Note: the PDK is modified. The flow below ran on ASAP7 with modified .lib files, in which the cells' delays, pin capacitances and power were randomly rescaled. The results are therefore not those of the original ASAP7. The other PDK files (.lef, .gds, wire RC) are unchanged.

**src/rtl/data_matrix_pkg.sv**
```systemverilog
// Shared encodings and types for the LC-3 datapath slice: register-file selects,
// condition-code constants and the 16-bit datapath word.
package data_matrix_pkg;

    typedef logic [15:0] word_t;

    typedef enum logic [1:0] {
        DR_IR11_9 = 2'b00,
        DR_R7     = 2'b01,
        DR_R6     = 2'b10,
        DR_RSVD   = 2'b11
    } dr_sel_e;

    typedef enum logic [1:0] {
        SR1_IR11_9 = 2'b00,
        SR1_IR8_6  = 2'b01,
        SR1_R6     = 2'b10,
        SR1_RSVD   = 2'b11
    } sr1_sel_e;

    localparam logic [2:0] NZP_N = 3'b100;
    localparam logic [2:0] NZP_Z = 3'b010;
    localparam logic [2:0] NZP_P = 3'b001;

    localparam int unsigned NUM_REGS = 8;

endpackage

```
**src/rtl/data_matrix_nzp_gen.sv**
```systemverilog
// Combinational condition-code generator: classifies a bus word as negative,
// zero or positive, always producing a one-hot {n,z,p}.
module data_matrix_nzp_gen
    import data_matrix_pkg::*;
(
    input  logic [15:0] bus,
    output logic [2:0]  nzp
);

    // Sign bit takes priority; otherwise zero-compare decides Z versus P.
    always_comb begin
        nzp = NZP_Z;
        if (bus[15] == 1'b1) begin
            nzp = NZP_N;
        end else if (bus == 16'h0000) begin
            nzp = NZP_Z;
        end else begin
            nzp = NZP_P;
        end
    end

endmodule

```
**src/rtl/data_matrix_regfile.sv**
```systemverilog
// LC-3 register file R0-R7 with condition-code and branch-enable registers,
// loaded from the shared datapath bus and feeding SR1/SR2 to the ALU.
module data_matrix_regfile
    import data_matrix_pkg::*;
#(
    parameter logic [2:0] RST_NZP = 3'b010
) (
    input  logic        clk,
    input  logic        rst_n,
    input  logic [15:0] bus,
    input  logic [15:0] ir,
    input  logic        ld_reg,
    input  logic        ld_cc,
    input  logic        ld_ben,
    input  logic [1:0]  dr_mux,
    input  logic [1:0]  sr1_mux,
    output logic [15:0] sr1,
    output logic [15:0] sr2,
    output logic        n,
    output logic        z,
    output logic        p,
    output logic        ben
);

    word_t       regs_r [NUM_REGS];
    logic [2:0]  nzp_r;
    logic        ben_r;

    dr_sel_e     dr_sel_s;
    sr1_sel_e    sr1_sel_s;
    logic [2:0]  dest_s;
    logic        wr_en_s;
    logic [2:0]  sr1_idx_s;
    logic [2:0]  nzp_next_s;
    logic        ben_next_s;

    assign dr_sel_s  = dr_sel_e'(dr_mux);
    assign sr1_sel_s = sr1_sel_e'(sr1_mux);

    data_matrix_nzp_gen u_nzp_gen (
        .bus (bus),
        .nzp (nzp_next_s)
    );

    // Destination decode; the reserved select suppresses the write entirely.
    always_comb begin
        dest_s  = 3'd0;
        wr_en_s = 1'b0;
        case (dr_sel_s)
            DR_IR11_9: begin
                dest_s  = ir[11:9];
                wr_en_s = ld_reg;
            end
            DR_R7: begin
                dest_s  = 3'd7;
                wr_en_s = ld_reg;
            end
            DR_R6: begin
                dest_s  = 3'd6;
                wr_en_s = ld_reg;
            end
            default: begin
                dest_s  = 3'd0;
                wr_en_s = 1'b0;
            end
        endcase
    end

    // SR1 source decode; the reserved select reads R0.
    always_comb begin
        sr1_idx_s = 3'd0;
        case (sr1_sel_s)
            SR1_IR11_9: sr1_idx_s = ir[11:9];
            SR1_IR8_6:  sr1_idx_s = ir[8:6];
            SR1_R6:     sr1_idx_s = 3'd6;
            default:    sr1_idx_s = 3'd0;
        endcase
    end

    // Branch enable always sees the NZP held before this edge.
    always_comb begin
        ben_next_s = (ir[11] & nzp_r[2]) | (ir[10] & nzp_r[1]) | (ir[9] & nzp_r[0]);
    end

    // Register array storage; reads are unbypassed, so same-cycle reads see old data.
    always_ff @(posedge clk or negedge rst_n) begin
        if (!rst_n) begin
            for (int i = 0; i < NUM_REGS; i++) begin
                regs_r[i] <= 16'h0000;
            end
        end else if (wr_en_s) begin
            regs_r[dest_s] <= bus;
        end
    end

    // Condition-code register.
    always_ff @(posedge clk or negedge rst_n) begin
        if (!rst_n) begin
            nzp_r <= RST_NZP;
        end else if (ld_cc) begin
            nzp_r <= nzp_next_s;
        end
    end

    // Branch-enable register.
    always_ff @(posedge clk or negedge rst_n) begin
        if (!rst_n) begin
            ben_r <= 1'b0;
        end else if (ld_ben) begin
            ben_r <= ben_next_s;
        end
    end

    assign sr1 = regs_r[sr1_idx_s];
    assign sr2 = regs_r[ir[2:0]];
    assign n   = nzp_r[2];
    assign z   = nzp_r[1];
    assign p   = nzp_r[0];
    assign ben = ben_r;

endmodule

```
**config.mk**
```make
export PLATFORM = asap7
export DESIGN_NAME = data_matrix_regfile
export DESIGN_NICKNAME = d
export VERILOG_FILES = /design/src/rtl/data_matrix_pkg.sv /design/src/rtl/data_matrix_nzp_gen.sv /design/src/rtl/data_matrix_regfile.sv
export SDC_FILE = /design/constraint.sdc
export NUM_CORES = 1
export LEC_CHECK = 0
export BC_NLDM_LIB_FILES = /design/modified/asap7sc7p5t_AO_RVT_FF_nldm_211120.lib /design/modified/asap7sc7p5t_INVBUF_RVT_FF_nldm_220122.lib /design/modified/asap7sc7p5t_OA_RVT_FF_nldm_211120.lib /design/modified/asap7sc7p5t_SIMPLE_RVT_FF_nldm_211120.lib /design/modified/asap7sc7p5t_SEQ_RVT_FF_nldm_220123.lib
export BUFFER_PORTS_ARGS = -buffer_cell BUFx2_ASAP7_75t_R
export CORE_ASPECT_RATIO = 0.5
export CORE_UTILIZATION = 56
export CORNER = BC
export CTS_BUF_LIST = BUFx2_ASAP7_75t_R BUFx4_ASAP7_75t_R BUFx8_ASAP7_75t_R
export DETAILED_ROUTE_END_ITERATION = 16
export PLACE_DENSITY = 0.8
export SETUP_SLACK_MARGIN = 10.0
export SLEW_MARGIN = 20
export SYNTH_ARGS = -nofsm -noshare
export SYNTH_HDL_FRONTEND = slang
export SYNTH_SLANG_ARGS = --single-unit
```
**constraint.sdc**
```tcl
# times in ps, capacitances in fF
create_clock -name clk -period 155 [get_ports clk]
set_input_delay 15.5 -clock clk [delete_from_list [all_inputs] [get_ports clk]]
set_output_delay 15.5 -clock clk [all_outputs]
set_load 10 [all_outputs]
```
**asap7_excerpts/config.mk**
```make
# Some lines of asap7/config.mk
# The design's config.mk overrides what is set with ?=.
export DONT_USE_CELLS          = *x1p*_ASAP7* *xp*_ASAP7*
export DONT_USE_CELLS          += SDF* ICG*
export IO_PLACER_H             ?= M4
export IO_PLACER_V             ?= M5
export PLACE_DENSITY ?= 0.60
export MIN_ROUTING_LAYER       ?= M2
export MIN_CLK_ROUTING_LAYER   ?= M4
export MAX_ROUTING_LAYER       ?= M7
```
**asap7_excerpts/tech.lef**
```lef
# Some lines of asap7/lef/asap7_tech_1x_201209.lef
LAYER M2
  TYPE ROUTING ;
  DIRECTION HORIZONTAL ;
  WIDTH 0.018 ;
  PITCH 0.045 0.036 ;
END M2
LAYER M3
  TYPE ROUTING ;
  DIRECTION VERTICAL ;
  PITCH 0.036 ;
  WIDTH 0.018 ;
END M3
LAYER M4
  TYPE ROUTING ;
  DIRECTION HORIZONTAL ;
  PITCH 0.048 ;
  WIDTH 0.024 ;
END M4
LAYER M5
  TYPE ROUTING ;
  DIRECTION VERTICAL ;
  PITCH 0.048 ;
  WIDTH 0.024 ;
END M5
LAYER M6
  TYPE ROUTING ;
  DIRECTION HORIZONTAL ;
  PITCH 0.064 ;
  WIDTH 0.032 ;
END M6
LAYER M7
  TYPE ROUTING ;
  DIRECTION VERTICAL ;
  PITCH 0.064 ;
  WIDTH 0.032 ;
  TYPE ROUTING ;
  DIRECTION VERTICAL ;
END M7
# Some lines of asap7/lef/asap7sc7p5t_28_R_1x_220121a.lef
SITE asap7sc7p5t
  CLASS CORE ;
  SIZE 0.054 BY 0.270 ;
END asap7sc7p5t
```
**asap7_excerpts/setRC.tcl**
```tcl
# Some lines of asap7/setRC.tcl
# kohm/um and fF/um, for estimates until the routed wires are extracted.
set_layer_rc -layer M2 -resistance 4.62311E-02 -capacitance 1.84542E-01
set_layer_rc -layer M3 -resistance 3.63251E-02 -capacitance 1.53955E-01
set_layer_rc -layer M4 -resistance 2.03083E-02 -capacitance 1.89434E-01
set_layer_rc -layer M5 -resistance 1.93005E-02 -capacitance 1.71593E-01
set_layer_rc -layer M6 -resistance 1.18619E-02 -capacitance 1.76146E-01
set_layer_rc -layer M7 -resistance 1.25311E-02 -capacitance 1.47030E-01
set_wire_rc -signal -resistance 3.23151E-02 -capacitance 1.73323E-01
set_wire_rc -clock -resistance 5.13971E-02 -capacitance 1.44549E-01
```
**asap7_excerpts/modified/cells.lib**
```liberty
/* Modified .lib (not the original ASAP7 values) */
/* Excerpt of the modified library that the flow read. Cells: for some kinds of gate, the type with
   the most total area after synthesis of run 1. It also covers part of the worst setup path after
   synthesis of run 1. Delay tables are given for some arcs of that path, cut to the rows and
   columns near its slews and loads. Of an arc's conditions, only those that set its delay on the
   path are kept. Further tables are examples, with their first few index points only. All files
   have the units and conditions of the first. Everything else is left out. */
/* /design/modified/asap7sc7p5t_AO_RVT_FF_nldm_211120.lib (modified) */
library (asap7sc7p5t_AO_RVT_FF_nldm_211120) {
  delay_model : table_lookup;
  capacitive_load_unit (1,ff);
  leakage_power_unit : "1pW";
  time_unit : "1ps";
  voltage_unit : "1V";
  nom_voltage : 0.77;
  lu_table_template (delay_template_7x7_x1) {
    variable_1 : input_net_transition;
    variable_2 : total_output_net_capacitance;
  }
  cell (AO21x1_ASAP7_75t_R) {
    area : 0.08748;
    leakage_power () {
      value : 79.5546;
    }
    pin (Y) {
      direction : output;
      function : "(A1 * A2) + (B)";
      max_capacitance : 46.08;
    }
    pin (A1) {
      direction : input;
      capacitance : 0.75641;
      rise_capacitance : 0.75641;
      fall_capacitance : 0.746148;
    }
    pin (A2) {
      direction : input;
      capacitance : 0.773691;
      rise_capacitance : 0.773691;
      fall_capacitance : 0.773481;
    }
    pin (B) {
      direction : input;
      capacitance : 0.774045;
      rise_capacitance : 0.764718;
      fall_capacitance : 0.774045;
    }
  }
  cell (AO221x1_ASAP7_75t_R) {
    area : 0.1458;
    pin (Y) {
      direction : output;
      function : "(A1 * A2) + (B1 * B2) + (C)";
      max_capacitance : 46.08;
      timing () {
        related_pin : "C";
        timing_sense : positive_unate;
        timing_type : combinational;
        when : "(A1 * !A2 * !B1 * !B2)";
        cell_rise (delay_template_7x7_x1) {
          index_1 ("5, 10");
          index_2 ("5.76, 11.52");
          values ( \
            "20.8397, 32.3524", \
            "22.0913, 33.58" \
          );
        }
      }
    }
    pin (A1) {
      direction : input;
      capacitance : 0.639766;
      rise_capacitance : 0.630594;
      fall_capacitance : 0.639766;
    }
    pin (A2) {
      direction : input;
      capacitance : 0.598059;
      rise_capacitance : 0.594589;
      fall_capacitance : 0.598059;
    }
    pin (B1) {
      direction : input;
      capacitance : 0.695931;
      rise_capacitance : 0.695914;
      fall_capacitance : 0.695931;
    }
    pin (B2) {
      direction : input;
      capacitance : 0.655855;
      rise_capacitance : 0.655855;
      fall_capacitance : 0.649663;
    }
    pin (C) {
      direction : input;
      capacitance : 0.651983;
      rise_capacitance : 0.642559;
      fall_capacitance : 0.651983;
    }
  }
  cell (AO33x2_ASAP7_75t_R) {
    area : 0.1458;
    pin (Y) {
      direction : output;
      function : "(A1 * A2 * A3) + (B1 * B2 * B3)";
      max_capacitance : 92.16;
      timing () {
        related_pin : "B1";
        timing_sense : positive_unate;
        timing_type : combinational;
        when : "(A1 * A2 * !A3 * B2 * B3)";
        cell_rise (delay_template_7x7_x1) {
          index_1 ("10, 20");
          index_2 ("1.44, 2.88");
          values ( \
            "17.1749, 19.6105", \
            "19.3485, 21.7776" \
          );
        }
      }
    }
    pin (A1) {
      direction : input;
      capacitance : 0.665939;
      rise_capacitance : 0.65997;
      fall_capacitance : 0.665939;
    }
    pin (A2) {
      direction : input;
      capacitance : 0.587393;
      rise_capacitance : 0.587393;
      fall_capacitance : 0.584114;
    }
    pin (A3) {
      direction : input;
      capacitance : 0.628162;
      rise_capacitance : 0.628162;
      fall_capacitance : 0.623951;
    }
    pin (B1) {
      direction : input;
      capacitance : 0.70682;
      rise_capacitance : 0.706321;
      fall_capacitance : 0.70682;
    }
    pin (B2) {
      direction : input;
      capacitance : 0.635732;
      rise_capacitance : 0.635732;
      fall_capacitance : 0.627375;
    }
    pin (B3) {
      direction : input;
      capacitance : 0.661818;
      rise_capacitance : 0.661818;
      fall_capacitance : 0.652427;
    }
  }
}
/* /design/modified/asap7sc7p5t_INVBUF_RVT_FF_nldm_220122.lib (modified) */
library (asap7sc7p5t_INVBUF_RVT_FF_nldm_211120) {
  lu_table_template (delay_template_7x7_x1) {
    variable_1 : input_net_transition;
    variable_2 : total_output_net_capacitance;
  }
  cell (BUFx2_ASAP7_75t_R) {
    area : 0.0729;
    leakage_power () {
      value : 105.244;
    }
    pin (Y) {
      direction : output;
      function : "A";
      max_capacitance : 92.16;
      timing () {
        related_pin : "A";
        timing_sense : positive_unate;
        timing_type : combinational;
        cell_fall (delay_template_7x7_x1) {
          index_1 ("5, 10, 20");
          index_2 ("5.76, 11.52");
          values ( \
            "17.6731, 23.9903", \
            "19.1385, 25.4538", \
            "21.9932, 28.2701" \
          );
        }
      }
    }
    pin (A) {
      direction : input;
      capacitance : 0.646287;
      rise_capacitance : 0.646287;
      fall_capacitance : 0.645911;
    }
  }
  cell (INVx1_ASAP7_75t_R) {
    area : 0.04374;
    leakage_power () {
      value : 41.7487;
    }
    pin (Y) {
      direction : output;
      function : "!A";
      max_capacitance : 46.08;
      timing () {
        related_pin : "A";
        timing_sense : negative_unate;
        timing_type : combinational;
        cell_rise (delay_template_7x7_x1) {
          index_1 ("10, 20, 40");
          index_2 ("1.44, 2.88, 5.76");
          values ( \
            "7.2811, 10.4482, 16.7559", \
            "9.59032, 13.3417, 19.6527", \
            "12.7705, 17.7958, 25.4051" \
          );
        }
      }
    }
    pin (A) {
      direction : input;
      capacitance : 0.765762;
      rise_capacitance : 0.765719;
      fall_capacitance : 0.765762;
    }
  }
}
/* /design/modified/asap7sc7p5t_OA_RVT_FF_nldm_211120.lib (modified) */
library (asap7sc7p5t_OA_RVT_FF_nldm_211120) {
  lu_table_template (delay_template_7x7_x1) {
    variable_1 : input_net_transition;
    variable_2 : total_output_net_capacitance;
  }
  power_lut_template (power_template_7x7_x1) {
    variable_1 : input_transition_time;
    variable_2 : total_output_net_capacitance;
  }
  cell (OA21x2_ASAP7_75t_R) {
    area : 0.10206;
    leakage_power () {
      value : 149.175;
    }
    pin (Y) {
      direction : output;
      function : "(A1 * B) + (A2 * B)";
      max_capacitance : 92.16;
      timing () {
        related_pin : "A1";
        timing_sense : positive_unate;
        timing_type : combinational;
        cell_rise (delay_template_7x7_x1) {
          index_1 ("5, 10, 20");
          index_2 ("1.44, 2.88");
          values ( \
            "13.7287, 15.95", \
            "15.0115, 17.2333", \
            "17.471, 19.6699" \
          );
        }
      }
      internal_power () {
        related_pin : "B";
        when : "(!A1 * A2)";
        rise_power (power_template_7x7_x1) {
          index_1 ("5, 10, 20");
          index_2 ("1.44, 2.88");
          values ( \
            "0.24321, 0.254465", \
            "0.236601, 0.24711", \
            "0.231274, 0.238794" \
          );
        }
      }
    }
    pin (A1) {
      direction : input;
      capacitance : 0.704927;
      rise_capacitance : 0.695537;
      fall_capacitance : 0.704927;
    }
    pin (A2) {
      direction : input;
      capacitance : 0.739279;
      rise_capacitance : 0.739279;
      fall_capacitance : 0.7392;
    }
    pin (B) {
      direction : input;
      capacitance : 0.725406;
      rise_capacitance : 0.725406;
      fall_capacitance : 0.717347;
    }
  }
}
/* /design/modified/asap7sc7p5t_SIMPLE_RVT_FF_nldm_211120.lib (modified) */
library (asap7sc7p5t_SIMPLE_RVT_FF_nldm_250407) {
  lu_table_template (delay_template_7x7) {
    variable_1 : input_net_transition;
    variable_2 : total_output_net_capacitance;
  }
  power_lut_template (power_template_7x7) {
    variable_1 : input_transition_time;
    variable_2 : total_output_net_capacitance;
  }
  cell (AND3x1_ASAP7_75t_R) {
    area : 0.08748;
    cell_leakage_power : 101.237;
    leakage_power () {
      value : 101.237;
    }
    pin (Y) {
      direction : output;
      function : "(A * B * C)";
      max_capacitance : 46.08;
    }
    pin (A) {
      direction : input;
      capacitance : 0.888518;
      rise_capacitance : 0.887294;
      fall_capacitance : 0.888518;
    }
    pin (B) {
      direction : input;
      capacitance : 0.832928;
      rise_capacitance : 0.832928;
      fall_capacitance : 0.817735;
    }
    pin (C) {
      direction : input;
      capacitance : 0.877767;
      rise_capacitance : 0.877767;
      fall_capacitance : 0.86153;
    }
  }
  cell (AND4x2_ASAP7_75t_R) {
    area : 0.11664;
    pin (Y) {
      direction : output;
      function : "(A * B * C * D)";
      max_capacitance : 92.16;
      timing () {
        related_pin : "C";
        timing_sense : positive_unate;
        timing_type : combinational;
        cell_rise (delay_template_7x7) {
          index_1 ("10, 20");
          index_2 ("1.44, 2.88, 5.76");
          values ( \
            "27.8338, 31.2364, 36.7738", \
            "29.3408, 32.7404, 38.2741" \
          );
        }
      }
    }
    pin (A) {
      direction : input;
      capacitance : 0.893313;
      rise_capacitance : 0.891844;
      fall_capacitance : 0.893313;
    }
    pin (B) {
      direction : input;
      capacitance : 0.834553;
      rise_capacitance : 0.834553;
      fall_capacitance : 0.819694;
    }
    pin (C) {
      direction : input;
      capacitance : 0.831459;
      rise_capacitance : 0.831459;
      fall_capacitance : 0.816118;
    }
    pin (D) {
      direction : input;
      capacitance : 0.855573;
      rise_capacitance : 0.855573;
      fall_capacitance : 0.838945;
    }
  }
  cell (NAND2x1_ASAP7_75t_R) {
    area : 0.08748;
    cell_leakage_power : 119.757;
    leakage_power () {
      value : 119.757;
    }
    pin (Y) {
      direction : output;
      function : "(!A) + (!B)";
      max_capacitance : 46.08;
      timing () {
        related_pin : "A";
        timing_sense : negative_unate;
        timing_type : combinational;
        cell_rise (delay_template_7x7) {
          index_1 ("5, 10");
          index_2 ("0.72, 1.44");
          values ( \
            "10.4692, 13.1722", \
            "12.6819, 15.4011" \
          );
        }
      }
      internal_power () {
        related_pin : "B";
        rise_power (power_template_7x7) {
          index_1 ("5, 10, 20");
          index_2 ("0.72, 1.44");
          values ( \
            "0.391078, 0.427575", \
            "0.356686, 0.388351", \
            "0.344528, 0.363471" \
          );
        }
      }
    }
    pin (A) {
      direction : input;
      capacitance : 1.01424;
      rise_capacitance : 1.01424;
      fall_capacitance : 0.982591;
    }
    pin (B) {
      direction : input;
      capacitance : 1.01572;
      rise_capacitance : 1.0142;
      fall_capacitance : 1.01572;
    }
  }
  cell (NOR2x1_ASAP7_75t_R) {
    area : 0.08748;
    cell_leakage_power : 57.3411;
    leakage_power () {
      value : 57.3411;
    }
    pin (Y) {
      direction : output;
      function : "(!A * !B)";
      max_capacitance : 46.08;
      timing () {
        related_pin : "A";
        timing_sense : negative_unate;
        timing_type : combinational;
        cell_rise (delay_template_7x7) {
          index_1 ("5, 10");
          index_2 ("0.72, 1.44");
          values ( \
            "6.79579, 8.68784", \
            "8.01646, 9.9689" \
          );
        }
      }
    }
    pin (A) {
      direction : input;
      capacitance : 1.14391;
      rise_capacitance : 1.10539;
      fall_capacitance : 1.14391;
    }
    pin (B) {
      direction : input;
      capacitance : 1.1594;
      rise_capacitance : 1.1594;
      fall_capacitance : 1.15734;
    }
  }
  cell (OR3x1_ASAP7_75t_R) {
    area : 0.08748;
    cell_leakage_power : 91.7364;
    leakage_power () {
      value : 91.7364;
    }
    pin (Y) {
      direction : output;
      function : "(A) + (B) + (C)";
      max_capacitance : 46.08;
      timing () {
        related_pin : "A";
        timing_sense : positive_unate;
        timing_type : combinational;
        cell_rise (delay_template_7x7) {
          index_1 ("5, 10");
          index_2 ("0.72, 1.44, 2.88");
          values ( \
            "10.1852, 12.3074, 16.2851", \
            "11.62, 13.7449, 17.7303" \
          );
        }
      }
    }
    pin (A) {
      direction : input;
      capacitance : 0.614473;
      rise_capacitance : 0.614473;
      fall_capacitance : 0.613319;
    }
    pin (B) {
      direction : input;
      capacitance : 0.576396;
      rise_capacitance : 0.565372;
      fall_capacitance : 0.576396;
    }
    pin (C) {
      direction : input;
      capacitance : 0.607492;
      rise_capacitance : 0.595173;
      fall_capacitance : 0.607492;
    }
  }
  cell (TIEHIx1_ASAP7_75t_R) {
    area : 0.04374;
    cell_leakage_power : 1.60861;
    leakage_power () {
      value : 1.60861;
    }
    pin (H) {
      direction : output;
      function : "1";
    }
  }
}
/* /design/modified/asap7sc7p5t_SEQ_RVT_FF_nldm_220123.lib (modified) */
library (asap7sc7p5t_SEQ_RVT_FF_nldm_220123) {
  lu_table_template (delay_template_7x7) {
    variable_1 : input_net_transition;
    variable_2 : total_output_net_capacitance;
  }
  power_lut_template (passive_power_template_7x1) {
    variable_1 : input_transition_time;
  }
  cell (DFFASRHQNx1_ASAP7_75t_R) {
    area : 0.37908;
    leakage_power () {
      value : 207.831;
    }
    pin (QN) {
      direction : output;
      function : "IQN";
      max_capacitance : 46.08;
      timing () {
        related_pin : "CLK";
        timing_sense : non_unate;
        timing_type : rising_edge;
        cell_rise (delay_template_7x7) {
          index_1 ("5, 10, 20");
          index_2 ("0.72, 1.44, 2.88");
          values ( \
            "33.9884, 37.2377, 42.601", \
            "35.3823, 38.6409, 44.0067", \
            "37.8735, 41.1325, 46.4978" \
          );
        }
      }
    }
    pin (CLK) {
      direction : input;
      capacitance : 0.704413;
      rise_capacitance : 0.704413;
      fall_capacitance : 0.704141;
      internal_power () {
        when : "(!D * !RESETN * !SETN * !QN)";
        rise_power (passive_power_template_7x1) {
          index_1 ("5, 10");
          values ( \
            "0.52182, 0.51427" \
          );
        }
      }
    }
    pin (D) {
      direction : input;
      capacitance : 0.872801;
      rise_capacitance : 0.872801;
      fall_capacitance : 0.868715;
    }
    pin (RESETN) {
      direction : input;
      capacitance : 1.12407;
      rise_capacitance : 1.12407;
      fall_capacitance : 1.12042;
    }
    pin (SETN) {
      direction : input;
      capacitance : 1.63024;
      rise_capacitance : 1.62695;
      fall_capacitance : 1.63024;
    }
    ff (IQN,IQNN) {
      clear : "!SETN";
      clocked_on : "CLK";
      next_state : "!D";
      preset : "!RESETN";
    }
  }
}
```
The following results are with the modified .lib, not the original.
# Use of the excerpt's cells after synthesis of run 1
[synth_cells_by_type]
columns = ["cell", "count", "total_area_um2"]
rows = [
  ["DFFASRHQNx1", 132, 50.039],
  ["OA21x2", 144, 14.697],
  ["NAND2x1", 145, 12.685],
  ["AO21x1", 88, 7.698],
  ["BUFx2", 83, 6.051],
  ["OR3x1", 55, 4.811],
  ["NOR2x1", 53, 4.636],
  ["INVx1", 97, 4.243],
  ["AO221x1", 16, 2.333],
  ["AO33x2", 16, 2.333],
  ["AND3x1", 3, 0.262],
  ["AND4x2", 1, 0.117],
  ["TIEHIx1", 1, 0.044],
  ["types not in the excerpt (14)", 127, 14.653],
  ["all cells", 961, 124.601],
]

# Slew, load and delay along the worst setup path after synthesis of run 1
# No wires, ideal clock.
[synth_launch]
path_type = "input -> output"
port_arrival_ps = 15.5
[synth_arcs]
columns = ["cell", "pins", "edges", "in_slew_ps", "fanout", "load_fF", "arc_delay_ps", "out_arrival_ps"]
rows = [
  ["BUFx2", "A to Y", "fall to fall", 0.0, 9, 6.35, 16.9, 32.4],
  ["INVx1", "A to Y", "fall to rise", 17.0, 3, 2.03, 10.4, 42.7],
  ["AO21x1", "A1 to Y", "rise to rise", 13.5, 2, 2.25, 13.9, 56.6],
  ["AND4x2", "C to Y", "rise to rise", 12.6, 7, 4.75, 35.2, 91.8],
  ["BUFx3", "A to Y", "rise to rise", 23.0, 10, 6.66, 19.8, 111.6],
  ["AO33x2", "B1 to Y", "rise to rise", 15.2, 1, 0.64, 17.0, 128.6],
  ["AO221x1", "C to Y", "rise to rise", 6.9, 1, 10.00, 29.8, 158.4],
]
[synth_capture]
t_arrival_ps = 158.4
t_required_ps = 139.5
setup_slack_ps = -18.9

The following results are with the modified .lib, not the original.
==> results of run 1 <==
layer usage:
layer	vias to the layer above	global-route usage [%]
M4	97	5.16
M1	3866	-
M6	0	0
M3	1033	27.9
M7	-	0
M5	0	3.01
M2	5896	33.2
final timing paths:
path	start	endpoint	slack [ps]	cells past startpoint
max	regs_r[71]	sr1[7]	-53	5
min	bus[8]	regs_r[8]	1	4
max reg2reg	nzp_r[1]	ben	27	5
min reg2reg	regs_r[108]	regs_r[108]	48	2
max in group asynchronous	rst_n	nzp_r[1]	90	6
min in group asynchronous	rst_n	regs_r[73]	8	5
worst min-delay path: cells and delay by family:
family          cells  cell delay [ps]
compound gates      1               13
buf+inv             3               40
timing repair:
item                                    4_1_cts  5_1_grt
resized for setup                           101        5
pin swaps                                    65       15
endpoints found under the hold margin       264        4
setup buffers                                53        3
hold buffers                                 41        2
endpoints found under the setup margin       35       36
logic make-up after synthesis:
group,synth area share [%]
AO/OA/AOI/OAI,31.3
flip-flops,40.2
buffers and inverters,9.38
AND/OR/NAND/NOR,19.1
other,0.0351
cell type report:
cell class / instances / share of cell area (%)
Clock inverter: 14 / 1.03
Clock buffer: 18 / 1.88
Tap cell: 76 / 1.39
Sequential cell: 132 / 31.3
Multi-Input combinational cell: 634 / 39.5
Timing Repair Buffer: 306 / 18.6
Tie cell: 132 / 3.61
Inverter: 98 / 2.77
state kept, by name, summed over array words and instances (netlist names):
register and count:
regs_r 128, nzp_r 3, ben 1
stage by stage:
stage | total power, mW | worst slack, ps | area [µm²] | instances | hold WS, ps
after floorplan | 4.16 | -4.72 | 132 | 1092 | -8.23
after global placement | 4.52 | -43.3 | 145 | 1279 | 20.3
after detailed placement | 4.55 | -45.0 | 145 | 1279 | 19.6
after CTS | 5.97 | -50.2 | 159 | 1405 | 0.0412
after global routing | 6.14 | -58.2 | 160 | 1410 | 0.332
final | 6.02 | -52.8 | 160 | 1410 | 1.19
cell usage after synthesis:
cell	n	area, µm²
NAND2x1_ASAP7_75t_R	145	12.7
OA21x2_ASAP7_75t_R	144	14.7
DFFASRHQNx1_ASAP7_75t_R	132	50.0
INVx1_ASAP7_75t_R	97	4.24
AO21x1_ASAP7_75t_R	88	7.70
BUFx2_ASAP7_75t_R	83	6.05
OR3x1_ASAP7_75t_R	55	4.81
NOR2x1_ASAP7_75t_R	53	4.64
OA211x2_ASAP7_75t_R	51	5.95
AOI21x1_ASAP7_75t_R	33	3.85
OAI21x1_ASAP7_75t_R	17	1.98
AO221x1_ASAP7_75t_R	16	2.33
AO33x2_ASAP7_75t_R	16	2.33
BUFx3_ASAP7_75t_R	8	0.700
OR5x1_ASAP7_75t_R	4	0.467
AND3x1_ASAP7_75t_R	3	0.262
BUFx4f_ASAP7_75t_R	3	0.350
AND2x2_ASAP7_75t_R	2	0.175
BUFx6f_ASAP7_75t_R	2	0.292
OR4x1_ASAP7_75t_R	2	0.204
AND2x4_ASAP7_75t_R	1	0.146
AND3x4_ASAP7_75t_R	1	0.204
AND4x1_ASAP7_75t_R	1	0.102
AND4x2_ASAP7_75t_R	1	0.117
INVx2_ASAP7_75t_R	1	0.0583
OA222x2_ASAP7_75t_R	1	0.175
TIEHIx1_ASAP7_75t_R	1	0.0437
power by group through the flow:
| stage | clock, mW | sequential (mW) | combinational (mW) |
|---|---|---|---|
| finish | 1.22 | 2.54 | 2.26 |
| global route | 1.26 | 2.55 | 2.33 |
| CTS | 1.21 | 2.53 | 2.23 |
| detailed placement | 0 | 2.60 | 1.95 |
| global placement | 0 | 2.59 | 1.93 |
| floorplan | 0 | 2.62 | 1.54 |
==> run summary, run 1 <==
For this run the aggregate overflow at the end of global routing stands at 0. The power density over cell area came out at 37600 nW/µm². The first TritonRoute pass finished after 4 iterations. Setup repair after global routing could not meet its margin everywhere. In this run, flip-flops and latches consume 42.2% of the power. Routed wire length on M4: 616 µm.

The net switching power of the design is 2.01 mW, and the static power due to leakage is 113 nW. The die is 23.1 µm wide. Together, buffers and inverters on the worst path number 2. Counting flops and latches in the post-synthesis netlist gives 132.

Dividing the detail-routed wire length by the instance count gives 2.37 µm. The number of antenna diodes in the final layout is 0. The stage delay of the slowest cell on the critical path was 48 ps; the post-CTS clock slew at the launch and capture registers of the worst setup and hold paths was 18 ps.

The number of warning messages in the yosys log was 1; the largest net degree at the start of global routing was 42. The shortest clock period the worst path allows after layout is 208 ps. The tools report the endpoint kind of the worst setup timing path as an output pin. After filler insertion, the fill cell instance count of the layout stands at 1036. For the final count of hold timing violations, the log shows 0. On the critical path, the stage with the largest delay is an instance of DFFASRHQNx1_ASAP7_75t_R.

Via count of the first global-routing pass: 9712. The flow ran to the end, but the final reports show violations. TritonCTS built the clock tree.

The sequential cells in the finished layout cover a total of 50.0 µm². CTS saw 132 sinks. Clock tree synthesis selected as its root buffer the cell BUFx4_ASAP7_75t_R. 77 I/O pins were placed. The count of H-tree levels built during CTS was 4. In the layout the commonest cells are 167 x BUFx3_ASAP7_75t_R, 145 x NAND2x1_ASAP7_75t_R, 144 x OA21x2_ASAP7_75t_R.

The count of buffers from port buffering is 69, and the part of the cycle the worst path needs is 134%. In the global route stage, overall resource usage came out at 14.1%. The library cell used most frequently in the layout, excluding fill and tap cells, is BUFx3_ASAP7_75t_R. The detail route stage leaves a number of antenna-violating nets equal to 0. The top fanout value on the critical path was 3. The largest delay contributor family on the critical path is flip-flops. Data on the critical path is required at its endpoint by 140 ps. The relative slew slack came out at 73.8%.

Combinational logic burns 37.5% of the power. The share of total power consumed by net switching is 33.4%. The floorplan has 38 rows. For the summed negative setup slack over all endpoints, the log shows -1465 ps. The number of standard cells after synthesis came out at 961.

For this run, design rule violations remaining after detail routing come to 0. The final worst-path setup slack is -52.8 ps, and the wire length the detailed router placed on M2 is 1030 µm. Across the VDD grid, the largest voltage drop is 14800 µV. Source-to-sink clock delay at the later pin of the worst-skew pair: 57 ps.

The clock network is responsible for 20.3% of the overall power. Wire segments on M3 add up to 1610 µm in the final route. The slew of the pin with the lowest slew margin was 83.8 ps. The checks that failed: negative setup slack. Wires add up to 3350 µm.

Derived from the worst setup path, the maximum achievable clock frequency is 4.81 GHz. The mapped cell area was 125 µm²; the number of setup violations in the final report was 32. In the final layout, the share of cells above drive strength 1 is 43.0%. Routability-driven placement finished with a final weighted congestion of 0.599.

In the final layout, the multi-input gates occupy 63.1 µm². The mean number of vias per cell is 7.72. The sequential cell area fraction in the yosys report is 40.2%. For the total internal power, the log shows 4.01 mW. The final route contains 10900 vias. The total number of nets in the final design is 1362, and the area of the die is 290 µm².

The first global-routing pass estimated 5190 µm of wire. Detailed placement ended at an HPWL of 2330 µm. The clock buffer count from CTS was 17; the core occupancy in the finished layout was 74.0%. Measured along the y axis, the die boundary spans 12.5 µm. The critical path goes through INVx1, OR3x1, AO33x2, AO221x2, BUFx6f.

The total area inside the core boundary comes to 216 µm². In this run the mean area of a mapped cell was 0.130 µm². From synthesis to final layout, the design area changed by 28.4%. The highest routed metal layer is M5. The logs give 0.211 ps for the clock tree skew after final layout and 192 ps for the data arrival time of the critical path.

No sink is reached through more buffers than the 2 on the longest clock path. The worst hold-check path type is input port to register. After the first detailed-routing iteration, the DRC count stood at 271.

The number of slew-limit violations in the final report came out at 0. The type of the setup path with the least slack is register to output pin. The number of maximum-capacitance violations came out at 0.

Counting distinct cell types in the post-synthesis netlist gives 27. The initial utilization of the core area, before any placement, comes to 57.7%. Critical path launch point type: a register.
Power figures use the tool's default switching activity.
==> run 2: changes to the inputs <==
--- a/config.mk
+++ b/config.mk
@@ -8,11 +8,10 @@
 export BC_NLDM_LIB_FILES = /design/modified/asap7sc7p5t_AO_RVT_FF_nldm_211120.lib /design/modified/asap7sc7p5t_INVBUF_RVT_FF_nldm_220122.lib /design/modified/asap7sc7p5t_OA_RVT_FF_nldm_211120.lib /design/modified/asap7sc7p5t_SIMPLE_RVT_FF_nldm_211120.lib /design/modified/asap7sc7p5t_SEQ_RVT_FF_nldm_220123.lib
 export BUFFER_PORTS_ARGS = -buffer_cell BUFx2_ASAP7_75t_R
 export CORE_ASPECT_RATIO = 0.5
-export CORE_UTILIZATION = 56
+export CORE_UTILIZATION = 40
 export CORNER = BC
 export CTS_BUF_LIST = BUFx2_ASAP7_75t_R BUFx4_ASAP7_75t_R BUFx8_ASAP7_75t_R
 export DETAILED_ROUTE_END_ITERATION = 16
-export PLACE_DENSITY = 0.8
 export SETUP_SLACK_MARGIN = 10.0
 export SLEW_MARGIN = 20
 export SYNTH_ARGS = -nofsm -noshare
The following results are with the modified .lib, not the original.
==> run 2 against run 1 <==
The flow still finishes with violations (negative setup slack). Final cell count is 1.1% higher. Setup slack better by 5.8 ps. Die area is 35% higher. Via count is 1.9% lower. Clock skew is 0.32 ps higher. Worst hold slack better by 2.8 ps. Combinational power hardly changed. Critical path depth stayed put. Core utilization is 21 points lower. Clock power is 5% higher. Sequential cell count stayed put. Largest cell class unchanged.
==> run summary, run 2 (synthesized netlist as in run 1, its figures left out) <==
The post-CTS clock slew at the launch and capture registers of the worst setup and hold paths came out at 14 ps. In this run the cell area measured after placement is 148 µm². The die is 27.0 µm wide. The number of cells in the design after placement was 1324; the number of flip-flops in the largest register was 128. The final reports fail on negative setup slack. For this run, the total global-route usage over all layers was measured as 11.1%. The logs give 53.3% for the core occupancy in the finished layout and 32 ps for the register-to-register setup slack. In the finished design, the share of the clock period the worst path needs comes to 130%.

The startpoint identified for the worst register-to-register timing path is nzp_r[0]. The run gives 10700 as the total number of vias. The logs give 317 for the initial DRC count and 0 for the post-detailed-route count of antenna-violating nets. The first detailed-routing pass ran for 4 iterations. In the layout the commonest cells are 177 x BUFx3_ASAP7_75t_R, 145 x NAND2x1_ASAP7_75t_R, 144 x OA21x2_ASAP7_75t_R. Half-perimeter wire length after detailed placement: 2570 µm. The critical path in this run is classified as register to output pin. Setup repair after global routing could not meet its margin everywhere.

The number of antenna diodes in the final layout is 0. The largest net degree at the start of global routing was 36; the number of buffers on the longest clock path was 2. The total number of nets in the final design was 1364; the source-to-sink clock delay at the later pin of the worst-skew pair was 47 ps.

The logs give 186 ps for the data arrival time of the critical path and -47.0 ps for the final worst-path setup slack. Area of the die: 390 µm². The run finished, with violations left. Leaving out fill and tap cells, the most frequent cell in the layout is BUFx3_ASAP7_75t_R. The post-route standard cell area excluding fillers was 161 µm²; the routability congestion estimate from global placement was 0.582.

Buffers placed on the I/O ports in this run total 69. Clock tree skew after final layout: 0.530 ps. Counting flops per register, the top entry is regs_r. The count of H-tree levels built during CTS was 4; the maximum vdd drop was 10900 µV.

For this design the ratio of total power to cell area is 37700 nW/µm². End point of the critical path: sr1[13]. The run gives 77 as the number of primary I/O pins. The endpoint identified for the worst register-to-register timing path is ben.

The die outline height is 14.5 µm. Summing internal, switching and leakage power gives 6.08 mW. Data on the critical path is required at its endpoint by 140 ps.

The via count of the first global-routing pass was 9509. Counting cells, the worst reg-to-reg path comes to 5. The final count of hold timing violations was 0; the highest achievable clock rate was 4.95 GHz. The number of maximum-capacitance violations is 0. After detailed routing, the average wire length per cell comes to 2.50 µm. In this run the worst hold path is classified as input port to register. The worst setup path is launched from a register.

For the finished layout, the period the worst path requires is 202 ps. The endpoint kind of the worst setup timing path was an output pin. The tightest hold path in the finished design has a slack of 4.02 ps. The mean number of vias per cell is 7.49. Measured against its own limit, the worst slew margin works out to 77.8%. For the pin with the worst max-slew slack, the measured transition is 71.2 ps.

The core region is 302 µm². The area growth from synthesis to layout is 29.3%. TritonCTS built the clock tree.

Of all nets on the critical path, the largest fanout is 3. The run gives 17 as the clock buffer count from CTS. Clock tree synthesis found a total of 132 sinks.

The proportion of layout cells with a drive suffix above 1 works out to 43.1%. Excluding fillers, the count of instances in the completed layout stands at 1426. Once the floorplan was initialized, standard cells occupied 41.2% of the core. The number of core rows is 45, and the global-route wire length before repair is 5330 µm. For this block, the routed nets add up to 3560 µm of wire. Critical path startpoint: regs_r[77]. The number of slew-limit violations in the final report came out at 0. For the remaining global-route overflow, the log shows 0. The static power due to leakage was 114 nW. The logs give 0 for the post-detailed-route DRC marker count and 32 for the number of setup violations in the final report. Root buffer cell: BUFx8_ASAP7_75t_R.
[run 2: changes by cell type in the layout (fill, tap and decap cells not counted), moves of 2 or more]
cell                delta
INVx5_ASAP7_75t_R      +3
BUFx4_ASAP7_75t_R      -2
INVx3_ASAP7_75t_R      -3
BUFx3_ASAP7_75t_R     +10
BUFx6f_ASAP7_75t_R     +6
BUFx2_ASAP7_75t_R     -13
[run 2: critical path, cell delays in order (launching register included)]
cell	delay, ps
DFFASRHQNx1_ASAP7_75t_R	47
INVx1_ASAP7_75t_R	7
OR3x1_ASAP7_75t_R	19
AO33x2_ASAP7_75t_R	23
AO221x2_ASAP7_75t_R	23
BUFx6f_ASAP7_75t_R	16
[run 2: worst min path at each step]
stage	startpoint	slack [ps]	end	cells after the start
2_1_floorplan	rst_n	-8	nzp_r[1]	0
3_3_place_gp	rst_n	25	regs_r[107]	1
3_5_place_dp	rst_n	25	regs_r[123]	1
4_1_cts	bus[7]	0.1	regs_r[23]	3
5_1_grt	bus[4]	1	regs_r[20]	3
6_report	bus[1]	4	regs_r[65]	3
[run 2: routing by layer]
metal	vias to the layer above	track usage (%)	routed length [µm]
M4	88	3.51	478
M7	-	0	0
M5	0	2.37	90
M1	3870	-	-
M3	761	21.3	1640
M6	0	0	0
M2	5961	27.0	1350
[run 2: power by group]
part / internal, mW / leakage (nW) / switching (mW)
logic: 1.17 / 91.7 / 1.10
clock network: 0.538 / 4.64 / 0.742
registers: 2.32 / 17.6 / 0.213
[run 2: repair_timing]
action	CTS	global route
hold endpoints to repair	100	0
setup buffers	30	13
setup endpoints to repair	33	34
hold buffers	27	0
pin swaps	77	19
resized for setup	96	1
[run 2: layout make-up]
cell class / instances / area [µm²]
Fill cell: 1644 / 141
Inverter: 98 / 4.43
Tie cell: 132 / 5.77
Clock inverter: 15 / 2.11
Timing Repair Buffer: 308 / 30.1
Sequential cell: 132 / 50.0
Tap cell: 90 / 2.62
Multi-Input combinational cell: 634 / 63.1
Clock buffer: 17 / 2.97
[run 2: per-stage QoR]
stage               TNS [ps]  setup WS, ps
global route           -1340         -50.8
global placement       -2005         -45.3
CTS                    -1208         -47.6
floorplan              -32.6         -4.72
finish                 -1165         -47.0
detailed placement     -2070         -46.8
